[src/rtl/led_sequencer.sv]
// LED pattern sequencer: a prescaler sets the step rate and each step advances a
// position through rotate-up, rotate-down, bounce or fill-bar patterns on N_CH pins.
module led_sequencer #(
   parameter int unsigned N_CH        = 4,
   parameter int unsigned STEP_CYCLES = 6_250_000,
   parameter int unsigned CNT_W       = 25
) (
   input  logic            SCK,
   input  logic            RST,
   input  logic            EN,
   input  logic            CLR,
   input  logic [1:0]      MODE,
   output logic [N_CH-1:0] PIN,
   output logic            STEP,
   output logic            WRAP
);

   localparam int unsigned     POS_W     = (N_CH > 1) ? $clog2(N_CH) : 1;
   localparam logic [POS_W-1:0] POS_LAST = POS_W'(N_CH - 1);
   localparam logic [POS_W-1:0] POS_PEN  = POS_W'(N_CH - 2);
   localparam logic [POS_W-1:0] POS_ONE  = POS_W'(1);
   localparam logic [CNT_W-1:0] CNT_TERM = CNT_W'(STEP_CYCLES - 1);
   localparam logic [CNT_W-1:0] CNT_ONE  = CNT_W'(1);
   localparam logic [N_CH-1:0]  PIN_ALL  = '1;
   localparam logic [N_CH-1:0]  PIN_RST  = N_CH'(1);

   localparam logic [1:0] MODE_UP     = 2'b00;
   localparam logic [1:0] MODE_DOWN   = 2'b01;
   localparam logic [1:0] MODE_BOUNCE = 2'b10;
   localparam logic [1:0] MODE_FILL   = 2'b11;

   logic [CNT_W-1:0] r_count;
   logic [POS_W-1:0] r_pos;
   logic             r_dir;
   logic [N_CH-1:0]  r_pin;
   logic             r_step;
   logic             r_wrap;

   logic             w_term;
   logic [POS_W-1:0] w_pos_nxt;
   logic             w_dir_nxt;
   logic             w_wrap_nxt;
   logic [N_CH-1:0]  w_pin_nxt;

   assign w_term = (r_count == CNT_TERM);

   // Candidate position/direction/output for the next step, from the current MODE
   always_comb begin
      w_pos_nxt  = r_pos;
      w_dir_nxt  = r_dir;
      w_wrap_nxt = 1'b0;
      case (MODE)
         MODE_DOWN: begin
            w_pos_nxt  = (r_pos == '0) ? POS_LAST : r_pos - POS_ONE;
            w_wrap_nxt = (r_pos == '0);
         end
         MODE_BOUNCE: begin
            if (!r_dir) begin
               if (r_pos == POS_LAST) begin
                  w_dir_nxt = 1'b1;
                  w_pos_nxt = POS_PEN;
               end else begin
                  w_pos_nxt = r_pos + POS_ONE;
               end
            end else begin
               if (r_pos == '0) begin
                  w_dir_nxt = 1'b0;
                  w_pos_nxt = POS_ONE;
               end else begin
                  w_pos_nxt = r_pos - POS_ONE;
               end
            end
            w_wrap_nxt = (r_pos == POS_ONE) && (w_pos_nxt == '0);
         end
         default: begin
            w_pos_nxt  = (r_pos == POS_LAST) ? '0 : r_pos + POS_ONE;
            w_wrap_nxt = (r_pos == POS_LAST);
         end
      endcase
      // Double shift keeps the fill mask correct when POS is the top bit
      if (MODE == MODE_FILL) begin
         w_pin_nxt = ~((PIN_ALL << w_pos_nxt) << 1);
      end else begin
         w_pin_nxt = PIN_RST << w_pos_nxt;
      end
   end

   always_ff @(posedge SCK or negedge RST) begin
      if (!RST) begin
         r_count <= '0;
         r_pos   <= '0;
         r_dir   <= 1'b0;
         r_pin   <= PIN_RST;
         r_step  <= 1'b0;
         r_wrap  <= 1'b0;
      end else if (CLR) begin
         r_count <= '0;
         r_pos   <= '0;
         r_dir   <= 1'b0;
         r_pin   <= PIN_RST;
         r_step  <= 1'b0;
         r_wrap  <= 1'b0;
      end else if (!EN) begin
         r_step  <= 1'b0;
         r_wrap  <= 1'b0;
      end else if (w_term) begin
         r_count <= '0;
         r_pos   <= w_pos_nxt;
         r_dir   <= w_dir_nxt;
         r_pin   <= w_pin_nxt;
         r_step  <= 1'b1;
         r_wrap  <= w_wrap_nxt;
      end else begin
         r_count <= r_count + CNT_ONE;
         r_step  <= 1'b0;
         r_wrap  <= 1'b0;
      end
   end

   assign PIN  = r_pin;
   assign STEP = r_step;
   assign WRAP = r_wrap;

endmodule

[config.mk]
export PLATFORM = asap7
export DESIGN_NAME = led_sequencer
export DESIGN_NICKNAME = d
export VERILOG_FILES = /design/src/rtl/led_sequencer.sv
export SDC_FILE = /design/constraint.sdc
export NUM_CORES = 1
export LEC_CHECK = 0
export BUFFER_PORTS_ARGS = -buffer_cell BUFx4_ASAP7_75t_R
export CORE_MARGIN = 1.2
export CORE_UTILIZATION = 45
export CORNER = TC
export CTS_BUF_LIST = BUFx8_ASAP7_75t_R
export DETAILED_ROUTE_END_ITERATION = 16
export PLACE_DENSITY = 0.73
export REMOVE_ABC_BUFFERS = 1
export SLEW_MARGIN = 5
export SYNTH_ARGS = -nofsm -noshare
export SYNTH_HDL_FRONTEND = slang
export SYNTH_SLANG_ARGS = --single-unit
export TNS_END_PERCENT = 30
[constraint.sdc]
# times in ps, capacitances in fF
create_clock -name SCK -period 360 [get_ports SCK]
set_input_delay 36 -clock SCK [delete_from_list [all_inputs] [get_ports SCK]]
set_output_delay 36 -clock SCK [all_outputs]
set_load 0.5 [all_outputs]
[asap7_excerpts/config.mk]
# Excerpt of asap7/config.mk
# A value set with ?= is a default, which the design's own settings replace.
export DONT_USE_CELLS          = *x1p*_ASAP7* *xp*_ASAP7*
export DONT_USE_CELLS          += SDF* ICG*
export IO_PLACER_H             ?= M4
export IO_PLACER_V             ?= M5
export MIN_ROUTING_LAYER       ?= M2
export MIN_CLK_ROUTING_LAYER   ?= M4
export MAX_ROUTING_LAYER       ?= M7
[asap7_excerpts/tech.lef]
# Excerpt of asap7/lef/asap7_tech_1x_201209.lef
LAYER M2
  TYPE ROUTING ;
  DIRECTION HORIZONTAL ;
  WIDTH 0.018 ;
  PITCH 0.045 0.036 ;
END M2
LAYER M3
  TYPE ROUTING ;
  DIRECTION VERTICAL ;
  PITCH 0.036 ;
  WIDTH 0.018 ;
END M3
LAYER M4
  TYPE ROUTING ;
  DIRECTION HORIZONTAL ;
  PITCH 0.048 ;
  WIDTH 0.024 ;
END M4
LAYER M5
  TYPE ROUTING ;
  DIRECTION VERTICAL ;
  PITCH 0.048 ;
  WIDTH 0.024 ;
END M5
LAYER M6
  TYPE ROUTING ;
  DIRECTION HORIZONTAL ;
  PITCH 0.064 ;
  WIDTH 0.032 ;
END M6
LAYER M7
  TYPE ROUTING ;
  DIRECTION VERTICAL ;
  PITCH 0.064 ;
  WIDTH 0.032 ;
  TYPE ROUTING ;
  DIRECTION VERTICAL ;
END M7
# Excerpt of asap7/lef/asap7sc7p5t_28_R_1x_220121a.lef
SITE asap7sc7p5t
  CLASS CORE ;
  SIZE 0.054 BY 0.270 ;
END asap7sc7p5t
[asap7_excerpts/setRC.tcl]
# Excerpt of asap7/setRC.tcl
# kohm/um and fF/um, for estimates until the routed wires are extracted.
set_layer_rc -layer M2 -resistance 4.62311E-02 -capacitance 1.84542E-01
set_layer_rc -layer M3 -resistance 3.63251E-02 -capacitance 1.53955E-01
set_layer_rc -layer M4 -resistance 2.03083E-02 -capacitance 1.89434E-01
set_layer_rc -layer M5 -resistance 1.93005E-02 -capacitance 1.71593E-01
set_layer_rc -layer M6 -resistance 1.18619E-02 -capacitance 1.76146E-01
set_layer_rc -layer M7 -resistance 1.25311E-02 -capacitance 1.47030E-01
set_wire_rc -signal -resistance 3.23151E-02 -capacitance 1.73323E-01
set_wire_rc -clock -resistance 5.13971E-02 -capacitance 1.44549E-01
[asap7_excerpts/cells.lib]
/* Excerpt of the cell library that the flow read, with its values unchanged. It holds, for a
   selection of cell families, the type with the most instances after synthesis of run 1. It also
   covers part of the worst setup path after synthesis of run 1. Delay tables are given for some
   arcs of that path, cut to the rows and columns near its slews and loads. All files have the units
   and conditions of the first. Everything else is left out. */
/* asap7/lib/NLDM/asap7sc7p5t_INVBUF_RVT_TT_nldm_220122.lib.gz */
library (asap7sc7p5t_INVBUF_RVT_TT_nldm_211120) {
  delay_model : table_lookup;
  capacitive_load_unit (1,ff);
  leakage_power_unit : "1pW";
  time_unit : "1ps";
  voltage_unit : "1V";
  nom_temperature : 25;
  nom_voltage : 0.7;
  operating_conditions (PVT_0P7V_25C) {
    process : 1;
    temperature : 25;
    voltage : 0.7;
  }
  lu_table_template (delay_template_7x7_x1) {
    variable_1 : input_net_transition;
    variable_2 : total_output_net_capacitance;
  }
  cell (BUFx6f_ASAP7_75t_R) {
    area : 0.1458;
    pin (Y) {
      direction : output;
      function : "A";
      timing () {
        related_pin : "A";
        timing_sense : positive_unate;
        timing_type : combinational;
        cell_fall (delay_template_7x7_x1) {
          index_1 ("10, 20");
          index_2 ("5.76, 11.52");
          values ( \
            "19.9362, 23.7036", \
            "23.4789, 27.2467" \
          );
        }
      }
    }
    pin (A) {
      direction : input;
      capacitance : 1.20287;
    }
  }
  cell (INVx1_ASAP7_75t_R) {
    area : 0.04374;
    leakage_power () {
      value : 51.1588;
    }
    pin (Y) {
      direction : output;
      function : "!A";
    }
    pin (A) {
      direction : input;
      capacitance : 0.619928;
    }
  }
}
/* asap7/lib/NLDM/asap7sc7p5t_OA_RVT_TT_nldm_211120.lib.gz */
library (asap7sc7p5t_OA_RVT_TT_nldm_211120) {
  lu_table_template (delay_template_7x7_x1) {
    variable_1 : input_net_transition;
    variable_2 : total_output_net_capacitance;
  }
  cell (OA21x2_ASAP7_75t_R) {
    area : 0.10206;
    pin (Y) {
      direction : output;
      function : "(A1 * B) + (A2 * B)";
      timing () {
        related_pin : "A2";
        timing_sense : positive_unate;
        timing_type : combinational;
        cell_rise (delay_template_7x7_x1) {
          index_1 ("20, 40, 80, 160");
          index_2 ("1.44, 2.88");
          values ( \
            "25.0815, 28.7889", \
            "30.4579, 34.2161", \
            "37.5219, 41.3087", \
            "46.9983, 50.9958" \
          );
        }
      }
    }
    pin (A1) {
      direction : input;
      capacitance : 0.554684;
    }
    pin (A2) {
      direction : input;
      capacitance : 0.584891;
    }
    pin (B) {
      direction : input;
      capacitance : 0.572654;
    }
  }
}
/* asap7/lib/NLDM/asap7sc7p5t_SEQ_RVT_TT_nldm_220123.lib */
library (asap7sc7p5t_SEQ_RVT_TT_nldm_220123) {
  lu_table_template (delay_template_7x7) {
    variable_1 : input_net_transition;
    variable_2 : total_output_net_capacitance;
  }
  cell (DFFASRHQNx1_ASAP7_75t_R) {
    area : 0.37908;
    leakage_power () {
      value : 288.555;
    }
    pin (QN) {
      direction : output;
      function : "IQN";
      timing () {
        related_pin : "CLK";
        timing_sense : non_unate;
        timing_type : rising_edge;
        cell_fall (delay_template_7x7) {
          index_1 ("5, 10");
          index_2 ("2.88, 5.76");
          values ( \
            "67.2161, 80.6453", \
            "68.9454, 82.3745" \
          );
        }
      }
    }
    pin (CLK) {
      direction : input;
      capacitance : 0.462899;
    }
    pin (D) {
      direction : input;
      capacitance : 0.561679;
    }
    pin (RESETN) {
      direction : input;
      capacitance : 0.73979;
    }
    pin (SETN) {
      direction : input;
      capacitance : 1.07945;
    }
    ff (IQN,IQNN) {
      clear : "!SETN";
      clocked_on : "CLK";
      next_state : "!D";
      preset : "!RESETN";
    }
  }
}
/* asap7/lib/NLDM/asap7sc7p5t_SIMPLE_RVT_TT_nldm_211120.lib.gz */
library (asap7sc7p5t_SIMPLE_RVT_TT_nldm_211120) {
  lu_table_template (delay_template_7x7_x1) {
    variable_1 : input_net_transition;
    variable_2 : total_output_net_capacitance;
  }
  cell (AND3x1_ASAP7_75t_R) {
    area : 0.08748;
    leakage_power () {
      value : 100.76;
    }
    pin (Y) {
      direction : output;
      function : "(A * B * C)";
    }
    pin (A) {
      direction : input;
      capacitance : 0.589755;
    }
    pin (B) {
      direction : input;
      capacitance : 0.553015;
    }
    pin (C) {
      direction : input;
      capacitance : 0.55229;
    }
  }
  cell (NAND2x1_ASAP7_75t_R) {
    area : 0.08748;
    pin (Y) {
      direction : output;
      function : "(!A) + (!B)";
      timing () {
        related_pin : "B";
        timing_sense : negative_unate;
        timing_type : combinational;
        cell_rise (delay_template_7x7_x1) {
          index_1 ("5, 10, 20");
          index_2 ("2.88, 5.76");
          values ( \
            "17.3441, 28.825", \
            "19.0423, 30.5922", \
            "22.6515, 34.1504" \
          );
        }
      }
    }
    pin (A) {
      direction : input;
      capacitance : 0.990183;
    }
    pin (B) {
      direction : input;
      capacitance : 0.990331;
    }
  }
  cell (OR4x1_ASAP7_75t_R) {
    area : 0.10206;
    leakage_power () {
      value : 88.8269;
    }
    pin (Y) {
      direction : output;
      function : "(A) + (B) + (C) + (D)";
      timing () {
        related_pin : "C";
        timing_sense : positive_unate;
        timing_type : combinational;
        cell_fall (delay_template_7x7_x1) {
          index_1 ("10, 20, 40");
          index_2 ("1.44, 2.88, 5.76");
          values ( \
            "41.0928, 47.6996, 58.7343", \
            "43.1296, 49.7185, 60.7637", \
            "46.9748, 53.553, 64.5761" \
          );
        }
      }
    }
    pin (A) {
      direction : input;
      capacitance : 0.596175;
    }
    pin (B) {
      direction : input;
      capacitance : 0.551855;
    }
    pin (C) {
      direction : input;
      capacitance : 0.547777;
    }
    pin (D) {
      direction : input;
      capacitance : 0.567232;
    }
  }
  cell (OR5x1_ASAP7_75t_R) {
    area : 0.11664;
    pin (Y) {
      direction : output;
      function : "(A) + (B) + (C) + (D) + (E)";
      timing () {
        related_pin : "B";
        timing_sense : positive_unate;
        timing_type : combinational;
        cell_fall (delay_template_7x7_x1) {
          index_1 ("10, 20");
          index_2 ("0.72, 1.44");
          values ( \
            "41.3453, 45.8883", \
            "43.4673, 48.015" \
          );
        }
      }
      timing () {
        related_pin : "C";
        timing_sense : positive_unate;
        timing_type : combinational;
        cell_fall (delay_template_7x7_x1) {
          index_1 ("20, 40, 80");
          index_2 ("0.72, 1.44");
          values ( \
            "46.1618, 50.6988", \
            "50.0224, 54.5835", \
            "56.4011, 61.1034" \
          );
        }
      }
    }
    pin (A) {
      direction : input;
      capacitance : 0.516661;
    }
    pin (B) {
      direction : input;
      capacitance : 0.469667;
    }
    pin (C) {
      direction : input;
      capacitance : 0.468006;
    }
    pin (D) {
      direction : input;
      capacitance : 0.468636;
    }
    pin (E) {
      direction : input;
      capacitance : 0.505944;
    }
  }
}
; ---- Word level (Yosys, flattened, before mapping)
; Index checks and enable logic that the tools add are counted.
[op_classes]
n_mux = 31
reduce_logical = 8
eq_ne = 6
n_shift = 2
add_sub_neg = 3
bitwise_logic = 1
[op_table]
columns = op, n
row1 = $mux W25, 3
row2 = $add A25 B1 Y25 const B, 1
row3 = $eq A25 B23 Y1 const B, 1
row4 = $mux W2, 9
row5 = $mux W4, 4
row6 = $mux W1, 13
row7 = $eq A2 B2 Y1 const B, 3
row8 = $reduce_bool A2 Y1, 3
row9 = $eq A2 B1 Y1 const B, 2
row10 = $logic_not A2 Y1, 2
row11 = $not A4 Y4, 1
row12 = $pmux W2 S2, 1
row13 = $shl A1 B2 Y4 const A, 1
row14 = $shl A4 B2 Y3 const A, 1
row15 = $reduce_and A3 Y1, 1
row16 = $add A2 B1 Y2 const B, 1
row17 = $pmux W1 S2, 1
row18 = $reduce_and A2 Y1, 1
row19 = $sub A2 B1 Y2 const B, 1
row20 = $logic_and A1 B1 Y1, 1
[word_totals]
out_inout_bits = 6
word_cells = 57
input_bits = 6
reg_bits = 34

; ---- Longest topological paths before layout
; Gate-level depths: netlist of run 1.
[logic_depth]
ltp_word = 11
mapped_depth = 6
mapped_depth_nobuf = 5

; ---- Least setup slack after synthesis of run 1
; OpenSTA, ideal clock, no wires.
[synth_path]
path_kind = reg-to-reg
start = register r_count[2]
end = register r_pin[0], in the netlist PIN[0]
t_arrival_ps = 301.1
period_less_slack_ps = 320.1
required_time_ps = 341.1
path_stages_with_launch = 7
n_path_buf = 1
setup_ps = 18.9
setup_slack_ps = 39.9
cell_sequence = DFFASRHQNx1 OR4x1 OR5x1 OR5x1 BUFx6f NAND2x1 OA21x2
[synth_via]
elab_chain_cells = 3
[synth_rtl]
columns = item, line
row1 = "start, declared", 32  ; logic [CNT_W-1:0] r_count;
row2 = "start signal, assigned", 114  ; r_count <= r_count + CNT_ONE;
row3 = $eq A25 B23 Y1, 45  ; assign w_term = (r_count == CNT_TERM);
row4 = $reduce_bool A2 Y1 (no line), --
row5 = $reduce_and A2 Y1 (no line), --
row6 = "end signal, assigned", 110  ; r_pin <= w_pin_nxt;
row7 = "end, declared", 35  ; logic [N_CH-1:0] r_pin;
; No other way between the ends.
; A chain may end at the register's enable or synchronous reset.

; ---- Worst setup path in the final report of run 1
[layout_path]
start = register r_count[2]
end = register r_pin[1], in the netlist PIN[1]
; The elaborated chain is that of the path after synthesis.

; ---- Use of the excerpt's cells after synthesis of run 1
[synth_cell_usage]
columns = cell_type, n, total_area_um2
row1 = DFFASRHQNx1, 34, 12.889
row2 = INVx1, 21, 0.919
row3 = AND3x1, 18, 1.575
row4 = OR4x1, 17, 1.735
row5 = NAND2x1, 17, 1.487
row6 = OR5x1, 8, 0.933
row7 = OA21x2, 3, 0.306
row8 = BUFx6f, 1, 0.146
row9 = other types (22), 99, 10.731
row10 = total, 218, 30.720

; ---- Slew, load and delay along the worst setup path after synthesis of run 1
; OpenSTA, ideal clock, no wires.
[synth_launch]
path_kind = reg-to-reg
launch_clock_arrival_ps = 0.0
[synth_path_arcs]
columns = cell_type, arc, edges, input_slew_ps, load_cap_fF, cell_delay_ps, out_arrival_ps
row1 = DFFASRHQNx1, CLK to QN, rise to fall, 0.0, 3.03, 66.2, 66.2
row2 = OR4x1, C to Y, fall to fall, 39.1, 3.77, 56.8, 123.0
row3 = OR5x1, C to Y, fall to fall, 34.6, 1.06, 51.1, 174.1
row4 = OR5x1, B to Y, fall to fall, 19.2, 1.20, 46.3, 220.5
row5 = BUFx6f, A to Y, fall to fall, 19.9, 6.71, 24.1, 244.5
row6 = NAND2x1, B to Y, fall to rise, 12.4, 4.63, 26.9, 271.4
row7 = OA21x2, A2 to Y, rise to rise, 48.6, 0.56, 29.7, 301.1
[synth_path_end]
t_arrival_ps = 301.1
required_time_ps = 341.1
setup_slack_ps = 39.9

==> results_dict.tcl, run 1 <==
set metrics [dict create \
    setup_viol_count_final 0 \
    hold_violations 0 \
    top_usage_layer "M2" \
    die_height_um 10.66 \
    drtIter0Drc 45 \
    diodes 0 \
    synth_commonest_cells "34 x DFFASRHQNx1, 21 x INVx1, 18 x AND3x1" \
    crit_path_end_kind "flip-flop" \
    peakVddDrop_mv 1.298 \
    cts.path.max_buffers 2 \
    worst_pin_slew_ps 170.4 \
    syn2layout_area_growth_pct 15.66 \
    slew_violations 0 \
    gr-usage-m4 0.01291 \
    fillers 367 \
    m3_usage 0.1201 \
    yosys.area.top_type "DFFASRHQNx1" \
    syn_inst 218 \
    final_area_um2 35.53 \
    cp.required_ps 388 \
    overflow 0 \
    grt_usage 0.06184 \
    grt_pass1_vias 1956 \
    period_needed_ps 319.4 \
    ctsHtreeMaxLevel 2 \
    grtUsagem2 0.1455 \
    postCtsSetupRepairBufs 0 \
    path_buf_inv 1 \
    io_buffers 11 \
    ys_types 30 \
    die_w_um 10.66 \
    drive_above_1_share 0.2548 \
    ys_ff_latch 34 \
    arrival_ps 347 \
    ctsResizeCount 0 \
    grt_max_degree 35 \
    die_area_um2 113.7 \
    core_um2 66.48 \
    synth-main-ff-cell "DFFASRHQNx1" \
    critPathMaxStageDelay_ps 73 \
    worst-setup-path-type "flip-flop to flip-flop" \
    status "completed" \
    worst_path_most_repeated_cell "OR5x1" \
    path_cells "OR4x1 -> OR5x1 -> OR5x1 -> BUFx3 -> OR3x1 -> OAI21x1" \
    synth_area_leaders "DFFASRHQNx1 42%, OR4x1 5.6%, AND3x1 5.1%" \
    cts_sinks 34 \
    startpoint_type "flip-flop" \
    crit_family "simple AND/OR/NAND/NOR gates" \
    fp-row-count 30 \
    totalWireLength_um 536 \
    cts.clk_slew.worst_paths_ps 15 \
    dp.final_hpwl_um 397.9 \
    synth.most_common_cell "DFFASRHQNx1" \
    io_pins 12 \
    first_pass_iters 3 \
    slew_headroom 0.4676 \
    rsz0062_at_grt "no" \
    timing.final.crit_share 0.8873 \
    clock_skew_ps 2.710 \
    critPathSlowestCell "DFFASRHQNx1" \
    async_reset_ff_frac 1.000 \
    cap_viol_max_count 0 \
    hold_buffers 0 \
    crit_fanout 8 \
    yosysTopAreaCellShare 0.4196 \
    drc 0 \
    root_buffer "BUFx8" \
    antenna_left 0 \
    clock_latency_ps 48 \
    synth_warnings 1 \
    p_leak_nw 25.55 \
    dpl_cell_area_um2 34.50 \
    initial_utilization 0.4621 \
    p_per_area_nw_per_um2 4882 \
    final_nets 268 \
    yosysSeqAreaShare 0.4196 \
    grt_pass1_wl_um 898 \
    power_mw 0.1735 \
    hp-class "input pin to asynchronous set/reset pin" \
    vias_per_cell 6.731 \
    max_freq_mhz 3131 \
    wl_per_cell_um 1.659 \
    vias 2174 \
    cts_buffers 5 \
    gp_congestion 0.5431 \
    tns_ps 0 \
    cts_tree "built" \
    syn_area_um2 30.72 \
    syn_avg_cell_area_um2 0.1409 \
]
==> power breakdown <==
part           internal [mW]  switching, mW  total (mW)
Combinational        0.00662         0.0130      0.0197
Clock                 0.0493         0.0389      0.0882
Sequential            0.0638        0.00177      0.0656
Total                  0.120         0.0537       0.173
==> per-layer routing <==
metal,vias to the layer above,share of wire,routed length (um)
M7,-,0,0
M6,0,0,0
M5,0,0.026,14
M4,15,0.086,46
M3,116,0.48,255
M2,1213,0.41,219
M1,830,-,-
==> path summary, 6_finish.rpt <==
| path | start | end | slack, ps | cells after the start |
|---|---|---|---|---|
| max | r_count[2] | PIN[1] | 41 | 6 |
| min | RST | r_count[17] | 2 | 1 |
| max reg2reg | r_count[2] | PIN[1] | 41 | 6 |
| min reg2reg | PIN[1] | PIN[1] | 59 | 1 |
| max in group asynchronous | RST | PIN[0] | 314 | 1 |
| min in group SCK | CLR | PIN[1] | 22 | 3 |
==> layout by cell type, fill, tap and decap left out, types with 5 or more instances in the layout <==
master / n
OR4x1: 17
AND3x1: 18
OR5x1: 8
TIEHIx1: 34
NOR2x1: 5
BUFx4: 11
OR3x1: 15
AND2x2: 13
OAI21x1: 10
INVx1: 23
BUFx8: 5
DFFASRHQNx1: 34
OR2x2: 9
NAND2x1: 17
OA211x2: 8
XNOR2x2: 6
==> registers in the layout (all words and copies together), names as in the netlist <==
register and cells:
PIN 4, STEP 1, WRAP 1, r_count 25
r_dir 1, r_pos 2
==> cells by family (layout without fill, tap and decap cells) <==
| logic type | after synthesis | after routing | synth area share |
|---|---|---|---|
| buffers and inverters | 31 | 43 | 0.05600 |
| xor gates and xnor gates | 9 | 9 | 0.04699 |
| AOI/OAI and AO/OA | 37 | 37 | 0.1547 |
| other | 1 | 34 | 0.001424 |
| DFF | 34 | 34 | 0.4196 |
| and+or+nand+nor | 106 | 106 | 0.3213 |
==> area by class of cell <==
class                      count  area (um^2)  share of cell area
clock buffer                   5       0.8748             0.02462
tie                           34        1.487             0.04185
timing repair buffer          14        1.385             0.03898
multi-input combinational    152        16.07              0.4522
sequential                    34        12.89              0.3627
inverter                      21       0.9185             0.02585
clock inverter                 3       0.1604            0.004514
tap                           60        1.750             0.04924
==> stage by stage <==
step	hold WS, ps	worst slack (ps)	instances	utilization
after floorplan	9.332	21.51	241	-
after global placement	54.75	39.27	315	0.5189
after detailed placement	55.36	38.11	315	0.5189
after CTS	3.453	40.75	323	0.5344
after global routing	2.509	31.45	323	0.5344
final	2.201	40.58	323	0.5344
No activity file was read; power rests on OpenSTA's default activity.
==> run 2: changes to the inputs <==
- MAX_ROUTING_LAYER: default -> M5
- SLEW_MARGIN: 5 -> default
==> results_dict.tcl, run 2 (same netlist as run 1, synthesis figures left out) <==
set metrics [dict create \
    drtIter0Drc 27 \
    gp_congestion 0.6151 \
    dpl_cell_area_um2 34.50 \
    fp-row-count 30 \
    final_cell_mix "34 x DFFASRHQNx1, 34 x TIEHIx1, 23 x INVx1" \
    cts_tree "built" \
    period_needed_ps 319.3 \
    fillers 376 \
    die_area_um2 113.7 \
    grt_usage 0.08048 \
    path_cells "OR4x1 -> OR5x1 -> OR5x1 -> BUFx3 -> OR4x1 -> OA21x2" \
    critPathMaxStageDelay_ps 73 \
    antenna_left 0 \
    wl_per_cell_um 1.669 \
    cp-startpoint "r_count[0]" \
    first_pass_iters 3 \
    rsz0062_at_grt "no" \
    slew_headroom 0.4733 \
    die_height_um 10.66 \
    totalWireLength_um 539 \
    io_pins 12 \
    dp.final_hpwl_um 399.3 \
    slew_violations 0 \
    peakVddDrop_mv 2.396 \
    vias 2136 \
    largest_reg_flops 25 \
    postCtsSetupRepairBufs 0 \
    initial_utilization 0.4621 \
    root_buffer "BUFx8" \
    hp-class "input pin to asynchronous set/reset pin" \
    vias_per_cell 6.613 \
    crit_family "simple AND/OR/NAND/NOR gates" \
    worst_pin_slew_ps 168.5 \
    grt_pass1_wl_um 900 \
    cts.clk_slew.worst_paths_ps 14 \
    crit_fanout 8 \
    whs_ps 1.675 \
    ctsResizeCount 0 \
    timing.final.crit_share 0.8871 \
    io_buffers 11 \
    critPathSlowestCell "DFFASRHQNx1" \
    r2r_start "r_count[0]" \
    p_leak_nw 25.55 \
    diodes 0 \
    drive_above_1_share 0.2548 \
    clock_latency_ps 47 \
    cap_viol_max_count 0 \
    grt_max_degree 35 \
    grt_pass1_vias 1899 \
    cts.path.max_buffers 2 \
    ctsHtreeMaxLevel 2 \
    cts_sinks 34 \
    setup_slack_ps 40.66 \
    hold_violations 0 \
    syn2layout_area_growth_pct 15.66 \
    path_buf_inv 1 \
    arrival_ps 360 \
    cts_buffers 5 \
    drc 0 \
    startpoint_type "flip-flop" \
    tns_ps 0 \
    status "completed" \
    final_nets 268 \
    final_area_um2 35.53 \
    place_worst_setup_slack_ps 38.80 \
    core_um2 66.48 \
    setup_viol_count_final 0 \
    crit_path_end_kind "flip-flop" \
    overflow 0 \
    cp.required_ps 401 \
    p_per_area_nw_per_um2 4878 \
    worst-setup-path-type "flip-flop to flip-flop" \
    max_freq_mhz 3131 \
    die_w_um 10.66 \
    regMostFlops "r_count" \
    clock_skew_ps 2.657 \
    hold_buffers 0 \
]
-- run 2: cell counts in the layout (fill, tap and decap cells not counted) --
No cell type changed its count.
-- run 2: area by class of cell --
class	count	area [um^2]	area share
clock inverters	3	0.1604	0.004514
clock buffers	5	0.8748	0.02462
well taps	60	1.750	0.04924
multi-input cells	152	16.07	0.4522
flip-flops and latches	34	12.89	0.3627
tie cells	34	1.487	0.04185
repair buffers	14	1.385	0.03898
inverters	21	0.9185	0.02585
-- run 2: routing by layer --
metal / part of all wire / track usage / routed length, um
M2: 0.42 / 0.1502 / 227
M3: 0.48 / 0.1173 / 258
M4: 0.069 / 0.01291 / 37
M5: 0.030 / 0.02196 / 16
M6: 0 / - / 0
M7: 0 / - / 0
-- run 2: path summary, 6_finish.rpt --
| path | endpoint | slack, ps | cells past startpoint |
|---|---|---|---|
| worst max-delay path | PIN[0] | 41 | 6 |
| worst min-delay path | r_count[17] | 2 | 1 |
| worst max register to register | PIN[0] | 41 | 6 |
| worst min register to register | PIN[1] | 58 | 1 |
| max in group asynchronous | PIN[0] | 314 | 1 |
| min in group SCK | PIN[1] | 23 | 3 |
-- run 2: per-stage QoR --
| step | util | total power, mW | instances |
|---|---|---|---|
| 6_report | 0.5344 | 0.1733 | 323 |
| 5_1_grt | 0.5344 | 0.1793 | 323 |
| 4_1_cts | 0.5344 | 0.1746 | 323 |
| 3_5_place_dp | 0.5189 | 0.08684 | 315 |
| 3_3_place_gp | 0.5189 | 0.08659 | 315 |
| 2_1_floorplan | - | 0.08057 | 241 |
-- run 2: power by group --
group	switching (mW)	internal, mW
Clock	0.0386	0.0493
Sequential	0.00179	0.0639
Combinational	0.0131	0.00662
Total	0.0535	0.120
==> run 3: changes to the inputs <==
- CELL_PAD_IN_SITES_DETAIL_PLACEMENT: default -> 1
- CELL_PAD_IN_SITES_GLOBAL_PLACEMENT: default -> 2
- CORE_UTILIZATION: 45 -> 43
- PLACE_DENSITY: 0.73 -> 0.92
==> results_dict.tcl, run 3 (same netlist as run 1, synthesis figures left out) <==
set metrics [dict create \
    cp.required_ps 388 \
    fillers 474 \
    peakVddDrop_mv 1.860 \
    dpl_cell_area_um2 34.50 \
    fp-row-count 30 \
    worst-setup-path-type "flip-flop to flip-flop" \
    status "completed" \
    wl_m2_um 259 \
    final_area_um2 35.65 \
    totalWireLength_um 646 \
    die_w_um 10.85 \
    hold_violations 0 \
    die_area_um2 117.8 \
    rsz0062_at_grt "no" \
    die_height_um 10.85 \
    regMostFlops "r_count" \
    wl_per_cell_um 2.000 \
    final_nets 268 \
    slew_violations 0 \
    hold_buffers 0 \
    setup_viol_count_final 0 \
    dp.final_hpwl_um 487.9 \
    cts_buffers 5 \
    first_pass_iters 4 \
    cts.path.max_buffers 2 \
    overflow 0 \
    largest_reg_flops 25 \
    timing.final.crit_share 0.8948 \
    routed-wl-m4_um 46 \
    postCtsSetupRepairBufs 0 \
    cts.clk_slew.worst_paths_ps 15 \
    tns_ps 0 \
    slew_headroom 0.5853 \
    gp_congestion 0.6159 \
    worst_pin_slew_ps 132.7 \
    m3_length_um 330 \
    p_leak_nw 25.63 \
    clock_skew_ps 2.803 \
    period_needed_ps 322.1 \
    io_buffers 11 \
    p_per_area_nw_per_um2 5128 \
    grt_usage 0.08834 \
    root_buffer "BUFx8" \
    drc 0 \
    vias 2240 \
    arrival_ps 350 \
    cap_viol_max_count 0 \
    grt_pass1_wl_um 1068 \
    cts_tree "built" \
    hp-class "input pin to asynchronous set/reset pin" \
    crit_path_end_kind "flip-flop" \
    ctsHtreeMaxLevel 2 \
    ctsResizeCount 0 \
    vias_per_cell 6.935 \
    cts_sinks 34 \
    io_pins 12 \
    drive_above_1_share 0.2586 \
    clock_latency_ps 48 \
    drtIter0Drc 70 \
    core_um2 67.80 \
    final_cell_mix "34 x DFFASRHQNx1, 34 x TIEHIx1, 22 x INVx1" \
    max_freq_mhz 3104 \
    antenna_left 0 \
    crit_fanout 8 \
    grt_max_degree 35 \
    grt_pass1_vias 2119 \
    syn2layout_area_growth_pct 16.04 \
    diodes 0 \
    initial_utilization 0.4531 \
    startpoint_type "flip-flop" \
]
## run 3: per-stage QoR
stage                     power, mW  hold WS (ps)  worst slack [ps]  cells  utilization
after global placement      0.08708         54.96             41.40    315       0.5088
after detailed placement    0.08750         55.20             35.23    315       0.5088
after floorplan             0.08057         9.332             21.51    241            -
after global routing         0.1892        0.5820             26.45    323       0.5258
final                        0.1828        0.1466             37.88    323       0.5258
after CTS                    0.1839         3.145             37.85    323       0.5258
## run 3: layout make-up
class | count | area (um^2) | share of cell area
clock inverter | 2 | 0.1021 | 0.002863
inverter | 21 | 0.9185 | 0.02577
tie | 34 | 1.487 | 0.04172
timing repair buffer | 14 | 1.385 | 0.03885
sequential | 34 | 12.89 | 0.3616
tap | 60 | 1.750 | 0.04908
clock buffer | 6 | 1.050 | 0.02945
multi-input combinational | 152 | 16.07 | 0.4507
## run 3: path summary, 6_finish.rpt
check | startpoint | to | slack [ps] | cells past startpoint
max | r_count[2] | PIN[1] | 38 | 6
min | RST | r_count[23] | 0.1 | 1
max reg2reg | r_count[2] | PIN[1] | 38 | 6
min reg2reg | PIN[1] | PIN[1] | 58 | 1
max in group asynchronous | RST | PIN[0] | 316 | 1
min in group SCK | CLR | PIN[1] | 23 | 3
## run 3: power breakdown
| group | leakage [nW] | internal (mW) | switching (mW) | total (mW) |
|---|---|---|---|---|
| sequential | 4.88 | 0.0638 | 0.00183 | 0.0657 |
| clock | 1.51 | 0.0576 | 0.0391 | 0.0967 |
| combinational | 19.2 | 0.00681 | 0.0136 | 0.0205 |
| total | 25.6 | 0.128 | 0.0545 | 0.183 |
## run 3: routing by layer
layer	track usage	share of wire	vias up
M1	-	-	830
M2	0.1591	0.40	1278
M3	0.1395	0.51	119
M4	0.01662	0.071	13
M5	0.01307	0.014	0
M6	-	0	0
M7	-	0	-
## run 3: critical path, stage by stage (launching register included)
cell	delay (ps)
DFFASRHQNx1	74
OR4x1	48
OR5x1	50
OR5x1	55
BUFx3	31
OR3x1	34
OAI21x1	9
